This run uses the ASAP7 PDK with modified .lib files. The gates' delay, capacitance and power values were changed, so the results differ from those of the original ASAP7. The other PDK files (.lef, .gds, wire RC) are unchanged.

`config.mk`:
```
export PLATFORM = asap7
export DESIGN_NAME = flop_compare_pipe
export DESIGN_NICKNAME = d
export VERILOG_FILES = /design/src/rtl/flop_compare_pipe.sv
export SDC_FILE = /design/constraint.sdc
export NUM_CORES = 1
export LEC_CHECK = 0
export BC_NLDM_LIB_FILES = /design/modified/asap7sc7p5t_AO_RVT_FF_nldm_211120.lib /design/modified/asap7sc7p5t_INVBUF_RVT_FF_nldm_220122.lib /design/modified/asap7sc7p5t_OA_RVT_FF_nldm_211120.lib /design/modified/asap7sc7p5t_SIMPLE_RVT_FF_nldm_211120.lib /design/modified/asap7sc7p5t_SEQ_RVT_FF_nldm_220123.lib
export BUFFER_PORTS_ARGS = -buffer_cell BUFx2_ASAP7_75t_R
export CORE_MARGIN = 2
export CORE_UTILIZATION = 45
export CORNER = BC
export DETAILED_ROUTE_END_ITERATION = 8
export MAX_ROUTING_LAYER = M5
export PLACE_DENSITY_LB_ADDON = 0.1
export SETUP_SLACK_MARGIN = 2.0
export SKIP_LAST_GASP = 1
export SLEW_MARGIN = 20
export SYNTH_ARGS = -nofsm -noshare
export SYNTH_HDL_FRONTEND = slang
export SYNTH_SLANG_ARGS = --single-unit
```
`constraint.sdc`:
```
# times in ps, capacitances in fF
create_clock -name clk -period 300 [get_ports clk]
set_input_delay 45 -clock clk [delete_from_list [all_inputs] [get_ports clk]]
set_output_delay 45 -clock clk [all_outputs]
set_load 1 [all_outputs]
```
`src/rtl/flop_compare_pipe.sv`:
```
`default_nettype none
//============================================================================
//  Module      : flop_compare_pipe
//  Description : Two-stage pipelined comparator for a small sign-magnitude
//                floating-point format.
//                  [W-1]          sign
//                  [W-2:MAN_W]    exponent (EXP_W bits)
//                  [MAN_W-1:0]    mantissa (MAN_W bits)
//                The {exp,man} magnitude is compared as one unsigned number.
//                +0 and -0 compare equal. The outputs are gt/eq/lt flags and
//                the larger operand. Valid/ready handshake on both sides,
//                with one pair per cycle throughput.
//                Optional running maximum of consumed results.
//  Ports       : clk           clock, rising edge
//                reset         synchronous active-high reset
//                in_valid      operand pair present
//                in_ready      pipeline accepts the pair this cycle
//                first/second  operands A/B (W bits)
//                out_valid     result present
//                out_ready     downstream consumes the result this cycle
//                gt/eq/lt      A>B, A==B, A<B (one-hot while out_valid)
//                max_out       larger operand (A when equal)
//                max_clear     synchronous clear of the running maximum
//                run_max       running maximum of consumed max_out values
//                run_max_valid run_max holds at least one value
//  Config      : FLOP_CMP_RUNMAX_EN - builds the running-maximum tracker.
//                Without it, run_max/run_max_valid are tied to 0 and
//                max_clear is ignored.
//  Revision    : 1.0 - initial release
//============================================================================
module flop_compare_pipe #(
    parameter  int EXP_W = 4,
    parameter  int MAN_W = 8,
    localparam int W     = 1 + EXP_W + MAN_W
) (
    input  logic         clk,
    input  logic         reset,
    input  logic         in_valid,
    output logic         in_ready,
    input  logic [W-1:0] first,
    input  logic [W-1:0] second,
    output logic         out_valid,
    input  logic         out_ready,
    output logic         gt,
    output logic         eq,
    output logic         lt,
    output logic [W-1:0] max_out,
    input  logic         max_clear,
    output logic [W-1:0] run_max,
    output logic         run_max_valid
);

    localparam int c_MAG_W = EXP_W + MAN_W;

    // ------------------------------------------------------------------
    // Flow control
    // ------------------------------------------------------------------
    logic r_s1_valid;
    logic r_s2_valid;
    logic w_s2_adv;
    logic w_s1_adv;

    // Stage 2 moves whenever it is empty or being drained; stage 1 can
    // only move when stage 2 makes room for it.
    assign w_s2_adv = ~r_s2_valid | out_ready;
    assign w_s1_adv = w_s2_adv;
    assign in_ready = ~r_s1_valid | w_s1_adv;

    // ------------------------------------------------------------------
    // Stage 1: magnitude compare on the raw operands
    // ------------------------------------------------------------------
    logic [c_MAG_W-1:0] w_mag_a;
    logic [c_MAG_W-1:0] w_mag_b;

    assign w_mag_a = first[c_MAG_W-1:0];
    assign w_mag_b = second[c_MAG_W-1:0];

    logic         r_s1_sign_a;
    logic         r_s1_sign_b;
    logic         r_s1_zero;
    logic         r_s1_mag_gt;
    logic         r_s1_mag_eq;
    logic [W-1:0] r_s1_a;
    logic [W-1:0] r_s1_b;

    always_ff @(posedge clk) begin
        if (reset) begin
            r_s1_valid <= 1'b0;
        end else if (w_s1_adv) begin
            r_s1_valid <= in_valid;
        end
    end

    // Payload registers need no reset: they are qualified by r_s1_valid.
    always_ff @(posedge clk) begin
        if (w_s1_adv && in_valid) begin
            r_s1_sign_a <= first[W-1];
            r_s1_sign_b <= second[W-1];
            r_s1_zero   <= (w_mag_a == '0) && (w_mag_b == '0);
            r_s1_mag_gt <= (w_mag_a > w_mag_b);
            r_s1_mag_eq <= (w_mag_a == w_mag_b);
            r_s1_a      <= first;
            r_s1_b      <= second;
        end
    end

    // ------------------------------------------------------------------
    // Stage 2: resolve signs into the final ordering
    // ------------------------------------------------------------------
    logic w_gt;
    logic w_eq;
    logic w_lt;

    always_comb begin
        w_gt = 1'b0;
        w_eq = 1'b0;
        if (r_s1_zero) begin
            // +0 and -0 are the same value
            w_eq = 1'b1;
        end else if (r_s1_sign_a != r_s1_sign_b) begin
            w_gt = ~r_s1_sign_a;
        end else if (r_s1_mag_eq) begin
            w_eq = 1'b1;
        end else begin
            // For two negatives the magnitude ordering is reversed.
            w_gt = r_s1_mag_gt ^ r_s1_sign_a;
        end
    end

    assign w_lt = ~w_gt & ~w_eq;

    logic         r_gt;
    logic         r_eq;
    logic         r_lt;
    logic [W-1:0] r_max_out;

    always_ff @(posedge clk) begin
        if (reset) begin
            r_s2_valid <= 1'b0;
            r_gt       <= 1'b0;
            r_eq       <= 1'b0;
            r_lt       <= 1'b0;
            r_max_out  <= '0;
        end else if (w_s2_adv) begin
            r_s2_valid <= r_s1_valid;
            // Flags drop on a bubble so they are never stale while idle.
            r_gt       <= r_s1_valid & w_gt;
            r_eq       <= r_s1_valid & w_eq;
            r_lt       <= r_s1_valid & w_lt;
            if (r_s1_valid) begin
                r_max_out <= (w_gt | w_eq) ? r_s1_a : r_s1_b;
            end
        end
    end

    assign out_valid = r_s2_valid;
    assign gt        = r_gt;
    assign eq        = r_eq;
    assign lt        = r_lt;
    assign max_out   = r_max_out;

    // ------------------------------------------------------------------
    // Running maximum
    // ------------------------------------------------------------------
`ifdef FLOP_CMP_RUNMAX_EN

    // Full single-cycle ordering of two values: returns a > b.
    function automatic logic f_greater(input logic [W-1:0] a,
                                       input logic [W-1:0] b);
        logic [c_MAG_W-1:0] ma;
        logic [c_MAG_W-1:0] mb;
        logic               res;
        ma  = a[c_MAG_W-1:0];
        mb  = b[c_MAG_W-1:0];
        res = 1'b0;
        if ((ma == '0) && (mb == '0)) begin
            res = 1'b0;
        end else if (a[W-1] != b[W-1]) begin
            res = ~a[W-1];
        end else if (ma == mb) begin
            res = 1'b0;
        end else begin
            res = (ma > mb) ^ a[W-1];
        end
        return res;
    endfunction

    logic         w_consume;
    logic [W-1:0] r_run_max;
    logic         r_run_max_valid;

    assign w_consume = r_s2_valid & out_ready;

    always_ff @(posedge clk) begin
        if (reset || max_clear) begin
            // Clear wins over a same-cycle update.
            r_run_max       <= '0;
            r_run_max_valid <= 1'b0;
        end else if (w_consume) begin
            if (!r_run_max_valid || f_greater(r_max_out, r_run_max)) begin
                r_run_max <= r_max_out;
            end
            r_run_max_valid <= 1'b1;
        end
    end

    assign run_max       = r_run_max;
    assign run_max_valid = r_run_max_valid;

`else

    logic w_unused_max_clear;

    assign w_unused_max_clear = max_clear;
    assign run_max            = '0;
    assign run_max_valid      = 1'b0;

`endif

endmodule
`default_nettype wire

```
`asap7_excerpts/config.mk`:
```
# From asap7/config.mk (excerpt)
# A value set with ?= is a default, which the design's own settings replace.
export DONT_USE_CELLS          = *x1p*_ASAP7* *xp*_ASAP7*
export DONT_USE_CELLS          += SDF* ICG*
export IO_PLACER_H             ?= M4
export IO_PLACER_V             ?= M5
export MIN_ROUTING_LAYER       ?= M2
export MIN_CLK_ROUTING_LAYER   ?= M4
export MAX_ROUTING_LAYER       ?= M7
```
`asap7_excerpts/tech.lef`:
```
# From asap7/lef/asap7_tech_1x_201209.lef (excerpt)
LAYER M1
  TYPE ROUTING ;
  DIRECTION VERTICAL ;
  PITCH 0.036 ;
  WIDTH 0.018 ;
END M1
LAYER M2
  TYPE ROUTING ;
  DIRECTION HORIZONTAL ;
  WIDTH 0.018 ;
  PITCH 0.045 0.036 ;
END M2
LAYER M3
  TYPE ROUTING ;
  DIRECTION VERTICAL ;
  PITCH 0.036 ;
  WIDTH 0.018 ;
END M3
LAYER M4
  TYPE ROUTING ;
  DIRECTION HORIZONTAL ;
  PITCH 0.048 ;
  WIDTH 0.024 ;
END M4
LAYER M5
  TYPE ROUTING ;
  DIRECTION VERTICAL ;
  PITCH 0.048 ;
  WIDTH 0.024 ;
END M5
LAYER M6
  TYPE ROUTING ;
  DIRECTION HORIZONTAL ;
  PITCH 0.064 ;
  WIDTH 0.032 ;
END M6
LAYER M7
  TYPE ROUTING ;
  DIRECTION VERTICAL ;
  PITCH 0.064 ;
  WIDTH 0.032 ;
  TYPE ROUTING ;
  DIRECTION VERTICAL ;
END M7
# From asap7/lef/asap7sc7p5t_28_R_1x_220121a.lef (excerpt)
SITE asap7sc7p5t
  CLASS CORE ;
  SIZE 0.054 BY 0.270 ;
END asap7sc7p5t
```
`asap7_excerpts/setRC.tcl`:
```
# From asap7/setRC.tcl (excerpt)
# kohm/um and fF/um, for estimates until the routed wires are extracted.
set_layer_rc -layer M2 -resistance 4.62311E-02 -capacitance 1.84542E-01
set_layer_rc -layer M3 -resistance 3.63251E-02 -capacitance 1.53955E-01
set_layer_rc -layer M4 -resistance 2.03083E-02 -capacitance 1.89434E-01
set_layer_rc -layer M5 -resistance 1.93005E-02 -capacitance 1.71593E-01
set_layer_rc -layer M6 -resistance 1.18619E-02 -capacitance 1.76146E-01
set_layer_rc -layer M7 -resistance 1.25311E-02 -capacitance 1.47030E-01
set_wire_rc -signal -resistance 3.23151E-02 -capacitance 1.73323E-01
set_wire_rc -clock -resistance 5.13971E-02 -capacitance 1.44549E-01
```
`asap7_excerpts/modified/cells.lib`:
```
/* modified .lib (not the original values) */
/* Excerpt of the modified library that the flow read. Cells: for some kinds of gate, the type with
   the most total area after synthesis of run 1. Some cells of the worst setup path after layout of
   run 1 are included. Some of that path's arcs have their delay table, with only the index points
   near the path's slews and loads. Where several tables fit an arc's edges, the slowest sets its
   delay; tables that set no delay on this path are left out. The other tables are samples, cut to
   their first index points. All files have the units and conditions of the first. Other cells,
   attributes and tables are omitted. */
/* /design/modified/asap7sc7p5t_AO_RVT_FF_nldm_211120.lib (modified) */
library (asap7sc7p5t_AO_RVT_FF_nldm_211120) {
  delay_model : table_lookup;
  capacitive_load_unit (1,ff);
  leakage_power_unit : "1pW";
  time_unit : "1ps";
  voltage_unit : "1V";
  input_threshold_pct_fall : 50;
  input_threshold_pct_rise : 50;
  nom_voltage : 0.77;
  output_threshold_pct_fall : 50;
  output_threshold_pct_rise : 50;
  slew_lower_threshold_pct_fall : 10;
  slew_lower_threshold_pct_rise : 10;
  slew_upper_threshold_pct_fall : 90;
  slew_upper_threshold_pct_rise : 90;
  lu_table_template (delay_template_7x7_x1) {
    variable_1 : input_net_transition;
    variable_2 : total_output_net_capacitance;
  }
  power_lut_template (power_template_7x7_x1) {
    variable_1 : input_transition_time;
    variable_2 : total_output_net_capacitance;
  }
  cell (AO21x1_ASAP7_75t_R) {
    area : 0.08748;
    leakage_power () {
      value : 203.397;
    }
    pin (Y) {
      direction : output;
      function : "(A1 * A2) + (B)";
      internal_power () {
        related_pin : "B";
        when : "(!A1 * !A2)";
        rise_power (power_template_7x7_x1) {
          index_1 ("5, 10");
          index_2 ("0.72, 1.44, 2.88");
          values ( \
            "0.213003, 0.223023, 0.231714", \
            "0.202775, 0.211021, 0.220015" \
          );
        }
      }
    }
    pin (A1) {
      direction : input;
      capacitance : 0.483606;
    }
    pin (A2) {
      direction : input;
      capacitance : 0.494655;
    }
    pin (B) {
      direction : input;
      capacitance : 0.494881;
    }
  }
  cell (AO32x1_ASAP7_75t_R) {
    area : 0.11664;
    pin (Y) {
      direction : output;
      function : "(A1 * A2 * A3) + (B1 * B2)";
      timing () {
        related_pin : "A2";
        timing_sense : positive_unate;
        timing_type : combinational;
        when : "(A1 * A3 * !B1 * !B2)";
        cell_rise (delay_template_7x7_x1) {
          index_1 ("10, 20, 40");
          index_2 ("0.72, 1.44, 2.88");
          values ( \
            "17.6546, 20.1543, 24.4767", \
            "19.6199, 22.1251, 26.4536", \
            "22.5111, 25.0656, 29.4601" \
          );
        }
      }
    }
    pin (A1) {
      direction : input;
      capacitance : 0.433628;
    }
    pin (A2) {
      direction : input;
      capacitance : 0.366395;
    }
    pin (A3) {
      direction : input;
      capacitance : 0.403609;
    }
    pin (B1) {
      direction : input;
      capacitance : 0.379009;
    }
    pin (B2) {
      direction : input;
      capacitance : 0.345609;
    }
  }
}
/* /design/modified/asap7sc7p5t_INVBUF_RVT_FF_nldm_220122.lib (modified) */
library (asap7sc7p5t_INVBUF_RVT_FF_nldm_211120) {
  lu_table_template (delay_template_7x7_x1) {
    variable_1 : input_net_transition;
    variable_2 : total_output_net_capacitance;
  }
  cell (BUFx2_ASAP7_75t_R) {
    area : 0.0729;
    leakage_power () {
      value : 196.572;
    }
    pin (Y) {
      direction : output;
      function : "A";
      timing () {
        related_pin : "A";
        timing_sense : positive_unate;
        timing_type : combinational;
        cell_rise (delay_template_7x7_x1) {
          index_1 ("5, 10");
          index_2 ("1.44, 2.88, 5.76");
          values ( \
            "16.0413, 18.9322, 24.0586", \
            "17.9688, 20.8524, 25.9819" \
          );
        }
      }
    }
    pin (A) {
      direction : input;
      capacitance : 0.461634;
    }
  }
  cell (INVx1_ASAP7_75t_R) {
    area : 0.04374;
    leakage_power () {
      value : 39.1394;
    }
    pin (Y) {
      direction : output;
      function : "!A";
      timing () {
        related_pin : "A";
        timing_sense : negative_unate;
        timing_type : combinational;
        cell_rise (delay_template_7x7_x1) {
          index_1 ("5, 10, 20");
          index_2 ("0.72, 1.44");
          values ( \
            "6.58952, 9.09509", \
            "8.46473, 11.2287", \
            "11.1185, 14.7899" \
          );
        }
      }
    }
    pin (A) {
      direction : input;
      capacitance : 0.50595;
    }
  }
}
/* /design/modified/asap7sc7p5t_OA_RVT_FF_nldm_211120.lib (modified) */
library (asap7sc7p5t_OA_RVT_FF_nldm_211120) {
  lu_table_template (delay_template_7x7_x1) {
    variable_1 : input_net_transition;
    variable_2 : total_output_net_capacitance;
  }
  cell (OA21x2_ASAP7_75t_R) {
    area : 0.10206;
    pin (Y) {
      direction : output;
      function : "(A1 * B) + (A2 * B)";
      timing () {
        related_pin : "A2";
        timing_sense : positive_unate;
        timing_type : combinational;
        cell_fall (delay_template_7x7_x1) {
          index_1 ("10, 20");
          index_2 ("1.44, 2.88");
          values ( \
            "24.5058, 27.7673", \
            "28.5257, 31.803" \
          );
        }
      }
    }
    pin (A1) {
      direction : input;
      capacitance : 0.531787;
    }
    pin (A2) {
      direction : input;
      capacitance : 0.557701;
    }
    pin (B) {
      direction : input;
      capacitance : 0.547236;
    }
  }
  cell (OAI22x1_ASAP7_75t_R) {
    area : 0.1458;
    leakage_power () {
      value : 253.365;
    }
    pin (Y) {
      direction : output;
      function : "(!A1 * !A2) + (!B1 * !B2)";
    }
    pin (A1) {
      direction : input;
      capacitance : 1.02997;
    }
    pin (A2) {
      direction : input;
      capacitance : 1.14826;
    }
    pin (B1) {
      direction : input;
      capacitance : 0.949775;
    }
    pin (B2) {
      direction : input;
      capacitance : 1.07436;
    }
  }
}
/* /design/modified/asap7sc7p5t_SIMPLE_RVT_FF_nldm_211120.lib (modified) */
library (asap7sc7p5t_SIMPLE_RVT_FF_nldm_250407) {
  lu_table_template (delay_template_7x7) {
    variable_1 : input_net_transition;
    variable_2 : total_output_net_capacitance;
  }
  power_lut_template (power_template_7x7) {
    variable_1 : input_transition_time;
    variable_2 : total_output_net_capacitance;
  }
  cell (AND2x2_ASAP7_75t_R) {
    area : 0.08748;
    cell_leakage_power : 199.229;
    leakage_power () {
      value : 199.229;
    }
    pin (Y) {
      direction : output;
      function : "(A * B)";
      timing () {
        related_pin : "B";
        timing_sense : positive_unate;
        timing_type : combinational;
        cell_fall (delay_template_7x7) {
          index_1 ("20, 40, 80");
          index_2 ("1.44, 2.88, 5.76");
          values ( \
            "22.5235, 25.1972, 29.8061", \
            "28.2955, 31.1383, 35.8636", \
            "36.456, 39.5195, 44.4908" \
          );
        }
      }
    }
    pin (A) {
      direction : input;
      capacitance : 0.463732;
    }
    pin (B) {
      direction : input;
      capacitance : 0.473149;
    }
  }
  cell (NAND2x1_ASAP7_75t_R) {
    area : 0.08748;
    cell_leakage_power : 100.771;
    leakage_power () {
      value : 100.771;
    }
    pin (Y) {
      direction : output;
      function : "(!A) + (!B)";
      timing () {
        related_pin : "B";
        timing_sense : negative_unate;
        timing_type : combinational;
        cell_rise (delay_template_7x7) {
          index_1 ("40, 80");
          index_2 ("0.72, 1.44");
          values ( \
            "16.5288, 21.0676", \
            "22.6295, 28.6058" \
          );
        }
      }
    }
    pin (A) {
      direction : input;
      capacitance : 0.938713;
    }
    pin (B) {
      direction : input;
      capacitance : 0.940078;
    }
  }
  cell (NOR2x1_ASAP7_75t_R) {
    area : 0.08748;
    cell_leakage_power : 77.9839;
    leakage_power () {
      value : 77.9839;
    }
    pin (Y) {
      direction : output;
      function : "(!A * !B)";
      timing () {
        related_pin : "A";
        timing_sense : negative_unate;
        timing_type : combinational;
        cell_rise (delay_template_7x7) {
          index_1 ("5, 10, 20");
          index_2 ("0.72, 1.44");
          values ( \
            "8.03138, 10.2675", \
            "9.47399, 11.7814", \
            "11.3325, 14.0836" \
          );
        }
      }
      internal_power () {
        related_pin : "B";
        rise_power (power_template_7x7) {
          index_1 ("5, 10, 20");
          index_2 ("0.72, 1.44");
          values ( \
            "0.541983, 0.554508", \
            "0.528057, 0.538444", \
            "0.525596, 0.530866" \
          );
        }
      }
    }
    pin (A) {
      direction : input;
      capacitance : 0.904235;
    }
    pin (B) {
      direction : input;
      capacitance : 0.916478;
    }
  }
  cell (OR4x1_ASAP7_75t_R) {
    area : 0.10206;
    cell_leakage_power : 175.506;
    leakage_power () {
      value : 175.506;
    }
    pin (Y) {
      direction : output;
      function : "(A) + (B) + (C) + (D)";
    }
    pin (A) {
      direction : input;
      capacitance : 0.65693;
    }
    pin (B) {
      direction : input;
      capacitance : 0.613645;
    }
    pin (C) {
      direction : input;
      capacitance : 0.612334;
    }
    pin (D) {
      direction : input;
      capacitance : 0.630443;
    }
  }
  cell (OR4x2_ASAP7_75t_R) {
    area : 0.11664;
    pin (Y) {
      direction : output;
      function : "(A) + (B) + (C) + (D)";
      timing () {
        related_pin : "B";
        timing_sense : positive_unate;
        timing_type : combinational;
        cell_fall (delay_template_7x7) {
          index_1 ("5, 10, 20");
          index_2 ("11.52, 23.04, 46.08");
          values ( \
            "45.0846, 59.3196, 85.7057", \
            "46.0222, 60.246, 86.6392", \
            "48.051, 62.2829, 88.6649" \
          );
        }
      }
    }
    pin (A) {
      direction : input;
      capacitance : 0.656953;
    }
    pin (B) {
      direction : input;
      capacitance : 0.61397;
    }
    pin (C) {
      direction : input;
      capacitance : 0.611683;
    }
    pin (D) {
      direction : input;
      capacitance : 0.629715;
    }
  }
  cell (TIELOx1_ASAP7_75t_R) {
    area : 0.04374;
    cell_leakage_power : 2.39813;
    leakage_power () {
      value : 2.39813;
    }
    pin (L) {
      direction : output;
      function : "0";
    }
  }
  cell (XNOR2x2_ASAP7_75t_R) {
    area : 0.16038;
    cell_leakage_power : 267.051;
    leakage_power () {
      value : 267.051;
    }
    pin (Y) {
      direction : output;
      function : "(A * B) + (!A * !B)";
      timing () {
        related_pin : "A";
        timing_sense : non_unate;
        timing_type : combinational;
        cell_rise (delay_template_7x7) {
          index_1 ("5, 10");
          index_2 ("1.44, 2.88, 5.76");
          values ( \
            "20.3206, 22.5426, 26.532", \
            "21.4529, 23.6802, 27.6656" \
          );
        }
      }
    }
    pin (A) {
      direction : input;
      capacitance : 0.85497;
    }
    pin (B) {
      direction : input;
      capacitance : 0.801329;
    }
  }
}
/* /design/modified/asap7sc7p5t_SEQ_RVT_FF_nldm_220123.lib (modified) */
library (asap7sc7p5t_SEQ_RVT_FF_nldm_220123) {
  lu_table_template (delay_template_7x7) {
    variable_1 : input_net_transition;
    variable_2 : total_output_net_capacitance;
  }
  power_lut_template (passive_power_template_7x1) {
    variable_1 : input_transition_time;
  }
  cell (DFFHQNx1_ASAP7_75t_R) {
    area : 0.2916;
    leakage_power () {
      value : 200.428;
    }
    pin (QN) {
      direction : output;
      function : "IQN";
      timing () {
        related_pin : "CLK";
        timing_sense : non_unate;
        timing_type : rising_edge;
        cell_fall (delay_template_7x7) {
          index_1 ("20, 40");
          index_2 ("2.88, 5.76");
          values ( \
            "62.7527, 74.8935", \
            "68.123, 80.2635" \
          );
        }
      }
    }
    pin (CLK) {
      direction : input;
      capacitance : 0.438488;
      internal_power () {
        when : "(!D * !QN)";
        fall_power (passive_power_template_7x1) {
          index_1 ("5, 10, 20");
          values ( \
            "1.10221, 1.09331, 1.08539" \
          );
        }
      }
    }
    pin (D) {
      direction : input;
      capacitance : 0.521934;
    }
    ff (IQN,IQNN) {
      clocked_on : "CLK";
      next_state : "!D";
    }
  }
}
```
Results with the modified .lib:
=== Yosys cells after proc, flatten, opt, wreduce, memory -nomap -nowiden ===
Cells that the tools add are included.

* Register bits after elaboration: 49
* Input port bits: 31
* Output and inout port bits: 32
* Word-level logic and storage cells: 41

* Magnitude comparators: 1
* Equality and inequality tests: 2
* Multiplexer cells: 7
* Bitwise operators: 13
* Reduce and logical (&&, ||, !) cells: 5

{| class="wikitable"
|+ Operator list
! operator !! number
|-
| $logic_not A12 Y1 || 2
|-
| $mux W13 || 1
|-
| $eq A12 B12 Y1 || 1
|-
| $gt A12 B12 Y1 || 1
|-
| $mux W1 || 6
|-
| $not A1 Y1 || 5
|-
| $and A1 B1 Y1 || 4
|-
| $or A1 B1 Y1 || 3
|-
| $logic_and A1 B1 Y1 || 2
|-
| $reduce_and A2 Y1 || 1
|-
| $ne A1 B1 Y1 || 1
|-
| $xor A1 B1 Y1 || 1
|}

=== Longest topological paths before layout ===
Gate-level depths: netlist of run 1.

* Depth in word-level cells: 7
* Depth in mapped cells: 8
* Gate-level depth less buffers: 6

=== Worst setup path after synthesis of run 1 ===
Ideal clock, no wire load.

* Kind: register to register
* From: register r_s1_sign_a
* To: register r_max_out[2] (netlist: max_out[2])
* Setup time: 20.4 ps
* Arrival time: 212.1 ps
* Required time: 279.6 ps
* Setup slack: 67.5 ps
* Stages on the path, launching flop included: 8
* Buffers on the path: 2
* Period minus slack after synthesis: 232.5 ps
* Path through: DFFHQNx1 -> AND2x2 -> OA21x2 -> OR4x2 -> BUFx12f -> NAND2x1 -> AO32x1 -> BUFx6f

* Word-level cells in the longest chain between the ends: 6
* Elaborated cells between the ends (all ways): 10
* Those cells by class: 1 x eq/ne; 6 x mux; 3 x bitwise

{| class="wikitable"
|+ RTL lines
! item !! line !! RTL
|-
| from (decl) || 78 || <nowiki>logic r_s1_sign_a;</nowiki>
|-
| from (signal assigned) || 97 || <nowiki>r_s1_sign_a <= first[W-1];</nowiki>
|-
| $xor A1 B1 Y1 || 126 || <nowiki>w_gt = r_s1_mag_gt ^ r_s1_sign_a;</nowiki>
|-
| $mux W1 || 122 || <nowiki>end else if (r_s1_mag_eq) begin</nowiki>
|-
| $mux W1 || 120 || <nowiki>end else if (r_s1_sign_a != r_s1_sign_b) begin</nowiki>
|-
| $mux W1 || 117 || <nowiki>if (r_s1_zero) begin</nowiki>
|-
| $or A1 B1 Y1 (*) || 151 || <nowiki>r_max_out <= (w_gt | w_eq) ? r_s1_a : r_s1_b;</nowiki>
|-
| $mux W13 (*) || 151 ||
|-
| to (signal assigned) || 151 ||
|-
| to (decl) || 135 || <nowiki>logic [W-1:0] r_max_out;</nowiki>
|}

Every way passes the cells marked *; elsewhere a longest branch is shown, timed or not.
A chain may end at the register's enable or synchronous reset.

=== Worst setup path after layout of run 1 ===
* From: register r_s1_sign_a
* To: register r_max_out[5] (netlist: max_out[5])

Same word-level chain as after synthesis.

=== The excerpt's cells in the synthesized netlist of run 1 ===
{| class="wikitable"
|+ Cells by type
! cell type !! number !! total area (um^2)
|-
| DFFHQNx1 || 47 || 13.705
|-
| NOR2x1 || 33 || 2.887
|-
| AO21x1 || 30 || 2.624
|-
| NAND2x1 || 28 || 2.449
|-
| XNOR2x2 || 11 || 1.764
|-
| BUFx2 || 22 || 1.604
|-
| AO32x1 || 12 || 1.400
|-
| INVx1 || 22 || 0.962
|-
| AND2x2 || 5 || 0.437
|-
| OAI22x1 || 3 || 0.437
|-
| OA21x2 || 4 || 0.408
|-
| OR4x1 || 4 || 0.408
|-
| OR4x2 || 1 || 0.117
|-
| TIELOx1 || 1 || 0.044
|-
| types not in the excerpt (20) || 59 || 6.984
|-
| total || 282 || 36.231
|}

=== Cell delays on the worst setup path of the routed design of run 1 ===
Extracted parasitics: loads include the wires, and delays are computed at the effective capacitance, not at the whole load.

* Kind: register to register
* Clock arrival at the launching flip-flop: 48.4 ps

{| class="wikitable"
|+ Arc by arc
! cell type !! timing arc !! edges !! input wire delay (ps) !! input transition (ps) !! load (fF) !! cell delay (ps) !! output arrival (ps)
|-
| DFFHQNx1 || CLK->QN || rise->fall || 0.0 || 35.4 || 4.59 || 74.0 || 122.4
|-
| AND2x2 || B->Y || fall->fall || 0.2 || 47.1 || 1.61 || 30.0 || 152.6
|-
| OA21x2 || A2->Y || fall->fall || 0.1 || 10.7 || 1.32 || 24.5 || 177.2
|-
| OR4x2 || B->Y || fall->fall || 0.1 || 10.3 || 13.50 || 47.4 || 224.6
|-
| NAND2x1 || B->Y || fall->rise || 2.7 || 44.0 || 0.72 || 17.1 || 244.5
|-
| AO32x1 || A2->Y || rise->rise || 0.1 || 18.5 || 0.60 || 18.9 || 263.4
|}

* Arrival time: 263.5 ps
* Required time: 338.4 ps
* Setup slack: 74.9 ps

Results with the modified .lib:
==> flow_metrics.tcl, run 1 <==
set metrics [dict create \
    maxCapViolations 0 \
    crit_slowest_cell "DFFHQNx1" \
    slew_violations 0 \
    ys.flop_type "DFFHQNx1" \
    syn_area_sq_um 36.2 \
    start_util 0.471 \
    grt-ovfl-total 0 \
    antenna_left 0 \
    htree_levels 2 \
    rsz0062_at_grt "no" \
    via_count 2223 \
    grt_pass1_wl_microns 1060 \
    routed_wl_microns 663 \
    r2r_cells 5 \
    whs_path_depth 2 \
    placed_cells 372 \
    cts_hold_buf 0 \
    fin_hold_ws_ps 4.07 \
    rows 32 \
    cts_setup_buffers 0 \
    powerDensity_mw_per_mm2 17400 \
    fin_cells 380 \
    top_layer "M5" \
    antenna_cells 0 \
    num-fill-cells 454 \
    fin_crit_sh 0.750 \
    worst_ep_required_time_ps 338 \
    regArea_sq_um 13.7 \
    clk_path_buf_depth 2 \
    grt_usage 0.0638 \
    p_total_w 0.000682 \
    cts_resized 0 \
    pre_cts_slack_ps 75.3 \
    ios 63 \
    timing.fmax_mhz 4440 \
    firstDrtPassIters 3 \
    synthArstFlopShare 0 \
    dr_wl_m4_microns 88 \
    root_buffer "BUFx2" \
    end_kind "flop" \
    path_cells "AND2x2 > OA21x2 > OR4x2 > NAND2x1 > AO32x1" \
    slew_headroom 0.788 \
    path_max_fanout 12 \
    yosys.area.top_type_share 0.378 \
    cp.arrival_ps 263 \
    critPathMaxStageDelay_ps 74 \
    fin_crit_ps 225 \
    drc_errors 0 \
    crit_type "flop to flop" \
    wl_m3_microns 233 \
    core_sq_um 77.0 \
    hold_path.class "input port to flop" \
    yosysMostFrequentCell "DFFHQNx1" \
    avgSynthCellArea_sq_um 0.128 \
    yosysUniqueCellTypes 34 \
    netlist_instances 282 \
    vias_per_cell 5.85 \
    hold_viol_final 0 \
    clk_pin_slew_worst_paths_ps 35 \
    cts_sinks 47 \
    drt-m2-wl_microns 313 \
    power.static_leakage_nw 40.8 \
    multi_input_area_sq_um 16.9 \
    ys_ff_latch 47 \
    areaGrowthSynthToFinish_pct 8.05 \
    hpwl_microns 539 \
    tightest_slew_ps 67.8 \
    yosys-top-cells-count "DFFHQNx1, NOR2x1, AO21x1, NAND2x1" \
    avgRoutedWirePerCell_microns 1.74 \
    worstSkewPairLatency_ps 50 \
    tns_ps 0 \
    layout_setup_ws_ps 74.9 \
    seq_area_frac_synth 0.378 \
    vdd_drop_max_mv 3.20 \
    grt_pass1_vias 2157 \
    fin_skew_ps 4.75 \
    setup_viol 0 \
    largest_reg_flops 13 \
    die_w_microns 13.0 \
    cts_tree "built" \
    cts_made_buffers 5 \
    start_kind "flop" \
    grt_start_max_net_pins 23 \
    final_nets 346 \
    design.die.area_sq_um 168 \
    place_congestion 0.565 \
    yosysTopAreaCell "DFFHQNx1" \
    drive_above_1_share 0.313 \
    drt_iter0_drc 60 \
    status "finished, final reports clean" \
    io_buffers 47 \
    synth_warnings 1 \
    synth_area_leaders "DFFHQNx1, NOR2x1, AO21x1" \
    fp.dieH_microns 13.0 \
]
==> final cells by class <==
cell class / instances / share of cell area
multi-input combinational: 165 / 0.432
inverter: 33 / 0.0447
clock buffer: 6 / 0.0123
timing repair buffer: 49 / 0.0935
clock inverter: 2 / 0.00410
tap: 64 / 0.0477
sequential: 47 / 0.350
tie: 14 / 0.0156
==> cells by family (layout without fill, tap and decap cells) <==
kind of cell,count (synthesis),in the layout,share of synthesized area
AND/OR/NAND/NOR,88,88,0.222
flip-flops,47,47,0.378
buffers and inverters,69,90,0.154
AO/OA/AOI/OAI,65,65,0.191
XOR/XNOR,12,12,0.0535
other,1,14,0.00121
==> where the power goes <==
part | internal (W) | switching [W]
clock | 0.0000423 | 0.0000691
sequential | 0.000401 | 0.0000170
combinational | 0.0000906 | 0.0000614
==> layer usage <==
layer | track usage | vias up
M5 | 0.0180 | 0
M7 | - | -
M4 | 0.0312 | 19
M3 | 0.0732 | 106
M1 | - | 965
M6 | - | 0
M2 | 0.122 | 1133
==> path summary, 6_finish.rpt <==
path                    start           to  slack, ps
hold reg to reg    max_out[2]   max_out[2]         55
setup reg to reg  r_s1_sign_a   max_out[5]         75
setup / recovery  r_s1_sign_a   max_out[5]         75
hold / removal      first[12]  r_s1_sign_a          4
==> metrics by stage <==
stage               cell area, sq um  utilization
detailed placement              38.5        0.500
floorplan                       36.8            -
CTS                             39.1        0.509
global placement                38.5        0.500
finish                          39.1        0.509
global route                    39.1        0.509
==> worst max-delay path: cells and delay by family (launching register included) <==
| kind | cells | cell delay (ps) |
|---|---|---|
| AO/OA/AOI/OAI | 2 | 43 |
| flip-flops | 1 | 74 |
| AND/OR/NAND/NOR | 3 | 95 |
==> cells in the final DEF, fill, tap and decap left out, types with 2 or more instances in the layout <==
cell type   n
AO22x1      3
OAI21x1     3
AND4x1      2
OA211x2     2
BUFx2      52
OAI22x1     3
AO21x1     30
INVx3      11
AO32x1     12
OR2x2       4
AND5x1      2
TIELOx1    14
NAND2x1    28
INVx1      22
OA222x2     2
NOR2x1     33
OR5x1       3
AND3x1      3
OA21x2      4
DFFHQNx1   47
XNOR2x2    11
AND2x2      5
AOI21x1     5
OR4x1       4
Power figures use the tool's default switching activity.
==> run 2: changes to the inputs <==
- clock period: 300 -> 220 ps (I/O delays scaled with it)
Results with the modified .lib:
==> flow_metrics.tcl, run 2 (same netlist as run 1, synthesis figures left out) <==
set metrics [dict create \
    via_count 2477 \
    cts_made_buffers 5 \
    maxCapViolations 0 \
    path_cells "BUFx3 > XOR2x1 > OR2x2 > AND4x2 > BUFx6f > NAND2x1 > AO32x1" \
    start_kind "flop" \
    placed_cells 380 \
    hold_viol_final 0 \
    hpwl_microns 548 \
    fin_cells 420 \
    rows 32 \
    worst_ep_required_time_ps 269 \
    ios 63 \
    tightest_slew_ps 65.7 \
    drt_iter0_drc 82 \
    num-fill-cells 434 \
    firstDrtPassIters 4 \
    end_kind "flop" \
    timing.fmax_mhz 4750 \
    place_congestion 0.582 \
    io_buffers 47 \
    core_sq_um 77.0 \
    grt.m3_usage 0.0830 \
    placedInstanceArea_sq_um 39.3 \
    drc_errors 0 \
    grt_pass1_wl_microns 1090 \
    vdd_drop_max_mv 4.17 \
    rsz0062_at_grt "no" \
    die_w_microns 13.0 \
    grt_start_max_net_pins 19 \
    final_cell_mix "BUFx2, DFFHQNx1, NOR2x1, AO21x1, NAND2x1" \
    grt-ovfl-total 0 \
    grt_usage 0.0654 \
    setup_viol 0 \
    powerDensity_mw_per_mm2 22500 \
    antenna_cells 0 \
    antenna_left 0 \
    p_total_w 0.000953 \
    mostFrequentLayoutCell "BUFx2" \
    grt_busiest_layer "M2" \
    cts_sinks 47 \
    use_m2 0.118 \
    root_buffer "BUFx2" \
    routed_wl_microns 701 \
    crit_slowest_cell "DFFHQNx1" \
    fin_crit_sh 0.957 \
    critPathMaxStageDelay_ps 62 \
    design.die.area_sq_um 168 \
    worstSkewPairLatency_ps 48 \
    cts_resized 0 \
    tns_ps 0 \
    fp.dieH_microns 13.0 \
    drive_above_1_share 0.388 \
    final_nets 387 \
    grt_pass1_vias 2358 \
    slew_violations 0 \
    hold_path.class "input port to flop" \
    cts_tree "built" \
    fin_area_sq_um 42.4 \
    power.static_leakage_nw 46.3 \
    crit_type "flop to flop" \
    cp.arrival_ps 260 \
    vias_per_cell 5.90 \
    slew_headroom 0.795 \
    areaGrowthSynthToFinish_pct 17.1 \
    fin_skew_ps 3.77 \
    path_max_fanout 9 \
    reg2reg_slack_ps 9 \
    start_util 0.471 \
    status "finished, final reports clean" \
    largest_reg_flops 13 \
    htree_levels 2 \
    m4_usage 0.0286 \
    fin_crit_ps 211 \
    avgRoutedWirePerCell_microns 1.67 \
    clk_path_buf_depth 2 \
    clk_pin_slew_worst_paths_ps 33 \
]
[run 2: changes by cell type in the layout (fill, tap and decap cells not counted)]
cell and delta:
BUFx2 +25, BUFx3 +13, BUFx6f +2, INVx4 -1
OR4x1 +1
[run 2: what timing repair did]
item	CTS	global route
setup endpoints to repair	8	10
setup buffers	4	3
pin swaps	1	2
gates cloned	0	1
endpoints found under the hold margin	27	1
hold buffers	24	1
[run 2: critical path, delay by kind of cell (launching register included)]
kind | cells | cell delay, ps
AND/OR/NAND/NOR | 3 | 59
AO/OA/AOI/OAI | 1 | 23
XOR/XNOR | 1 | 17
flip-flops | 1 | 62
buffers and inverters | 2 | 46
[run 2: path summary, 6_finish.rpt]
check	start	depth (start not counted)	endpoint
max reg2reg	r_s1_sign_a	7	max_out[8]
max	r_s1_sign_a	7	max_out[8]
min reg2reg	max_out[0]	2	max_out[0]
min	second[12]	3	r_s1_sign_b
[run 2: per-stage QoR]
stage,hold WS (ps),setup WS [ps],util
global route,1.14,5.12,0.551
global placement,47.7,1.34,0.510
finish,4.68,9.47,0.551
detailed placement,47.8,0.648,0.510
CTS,0.298,3.66,0.545
floorplan,32.9,-12.5,-
[run 2: final cells by class]
class,count,area (sq um),area share
Sequential cell,47,13.7,0.323
Tap cell,64,1.87,0.0440
Clock buffer,6,0.481,0.0113
Clock inverter,1,0.0729,0.00172
Inverter,33,1.75,0.0413
Timing Repair Buffer,89,6.91,0.163
Multi-Input combinational cell,166,17.0,0.401
Tie cell,14,0.612,0.0144
[run 2: per-layer routing]
layer	routed length, microns	vias up
M1	-	1049
M2	315	1274
M3	267	128
M4	87	26
M5	31	0
M6	0	0
M7	0	-
[run 2: power breakdown]
part / switching (W) / internal (W)
clock network: 0.0000872 / 0.0000521
registers: 0.0000217 / 0.000547
logic: 0.0000919 / 0.000153
total: 0.000201 / 0.000753
==> run 3: changes to the inputs <==
- HOLD_SLACK_MARGIN: not set -> 15.0
- PLACE_DENSITY: not set -> 0.8
- PLACE_DENSITY_LB_ADDON: 0.1 -> not set
Results with the modified .lib:
==> flow_metrics.tcl, run 3 (same netlist as run 1, synthesis figures left out) <==
set metrics [dict create \
    status "finished, final reports clean" \
    cts_made_buffers 5 \
    vdd_drop_max_mv 5.20 \
    regArea_sq_um 13.7 \
    hold_viol_final 0 \
    setup_viol 0 \
    final_cell_mix "BUFx2, DFFHQNx1, NOR2x1, AO21x1, NAND2x1" \
    drive_above_1_share 0.432 \
    root_buffer "BUFx2" \
    pre_cts_slack_ps 1.35 \
    clk_path_buf_depth 2 \
    worstSkewPairLatency_ps 50 \
    worst_ep_required_time_ps 258 \
    fin_crit_ps 213 \
    layout_setup_ws_ps 6.89 \
    grt_pass1_wl_microns 1190 \
    hpwl_microns 551 \
    antenna_left 0 \
    routed_wl_microns 753 \
    powerDensity_mw_per_mm2 23400 \
    fp.dieH_microns 13.0 \
    io_buffers 47 \
    areaGrowthSynthToFinish_pct 23.0 \
    placedInstanceArea_sq_um 38.9 \
    fin_crit_sh 0.969 \
    fin_area_sq_um 44.6 \
    post-route-util 0.579 \
    rows 32 \
    ios 63 \
    drc_errors 0 \
    wl_m3_microns 348 \
    tightest_slew_ps 59.2 \
    mostFrequentLayoutCell "BUFx2" \
    cp.arrival_ps 251 \
    path_cells "INVx3 > AND2x4 > OA21x2 > OR4x2 > NAND2x1 > AO32x1" \
    grt_pass1_vias 2566 \
    multi_input_area_sq_um 17.0 \
    cts_tree "built" \
    cts_sinks 47 \
    crit_type "flop to flop" \
    slew_violations 0 \
    core_sq_um 77.0 \
    end_kind "flop" \
    final_nets 412 \
    drt-m2-wl_microns 274 \
    avgRoutedWirePerCell_microns 1.69 \
    design.die.area_sq_um 168 \
    drt_iter0_drc 48 \
    path_max_fanout 6 \
    start_kind "flop" \
    tns_ps 0 \
    grt_usage 0.0702 \
    via_count 2674 \
    power.static_leakage_nw 49.2 \
    antenna_cells 0 \
    vias_per_cell 6.00 \
    timing.fmax_mhz 4690 \
    num-fill-cells 383 \
    htree_levels 2 \
    crit_slowest_cell "DFFHQNx1" \
    fin_skew_ps 3.97 \
    start_util 0.471 \
    maxCapViolations 0 \
    firstDrtPassIters 2 \
    place_congestion 0.561 \
    dr_wl_m4_microns 74 \
    hold_path.class "input port to flop" \
    slew_headroom 0.815 \
    die_w_microns 13.0 \
    largest_reg_flops 13 \
    rsz0062_at_grt "no" \
    grt-ovfl-total 0 \
    grt_start_max_net_pins 35 \
    critPathMaxStageDelay_ps 70 \
    fin_hold_ws_ps 16.6 \
    clk_pin_slew_worst_paths_ps 36 \
]
[run 3: metal layers]
layer | global-route usage | share of wire | up-vias
M7 | - | 0 | -
M6 | - | 0 | 0
M5 | 0.0266 | 0.073 | 0
M4 | 0.0164 | 0.098 | 52
M3 | 0.105 | 0.46 | 148
M2 | 0.115 | 0.36 | 1374
M1 | - | - | 1100
[run 3: cell type report]
class / instances / share of cell area
inverter: 33 / 0.0393
tie: 14 / 0.0137
clock buffer: 7 / 0.0206
sequential: 47 / 0.307
clock inverter: 1 / 0.00262
timing repair buffer: 114 / 0.192
multi-input combinational: 166 / 0.382
tap: 64 / 0.0419
[run 3: stage by stage]
step | instances | power [W]
floorplan | 295 | 0.000792
global placement | 376 | 0.000798
detailed placement | 376 | 0.000800
CTS | 444 | 0.00103
global route | 446 | 0.00107
finish | 446 | 0.00104
[run 3: final timing paths]
kind                    start         end  slack [ps]  depth (start not counted)
hold reg to reg    max_out[2]  max_out[2]          55                          2
setup reg to reg  r_s1_sign_b  max_out[8]           7                          6
hold / removal       first[3]   r_s1_a[3]          17                          3
setup / recovery  r_s1_sign_b  max_out[8]           7                          6
[run 3: power by group]
group          leakage [nW]  total (W)  internal (W)  switching (W)
Clock                  1.84   0.000221      0.000125      0.0000964
Sequential             9.89   0.000571      0.000548      0.0000237
Combinational          37.5   0.000251      0.000157      0.0000937
[run 3: timing repair]
item	4_1_cts	5_1_grt
setup buffers	2	2
endpoints found under the setup margin	12	6
pin swaps	1	1
hold endpoints to repair	33	0
gates cloned	1	0
resized for setup	0	1
hold buffers	57	0
[run 3: critical path, delay by kind of cell, from the launching register on]
| family | cells | cell delay [ps] |
|---|---|---|
| compound gates | 2 | 45 |
| flops | 1 | 70 |
| simple gates | 3 | 73 |
| buf+inv | 1 | 11 |
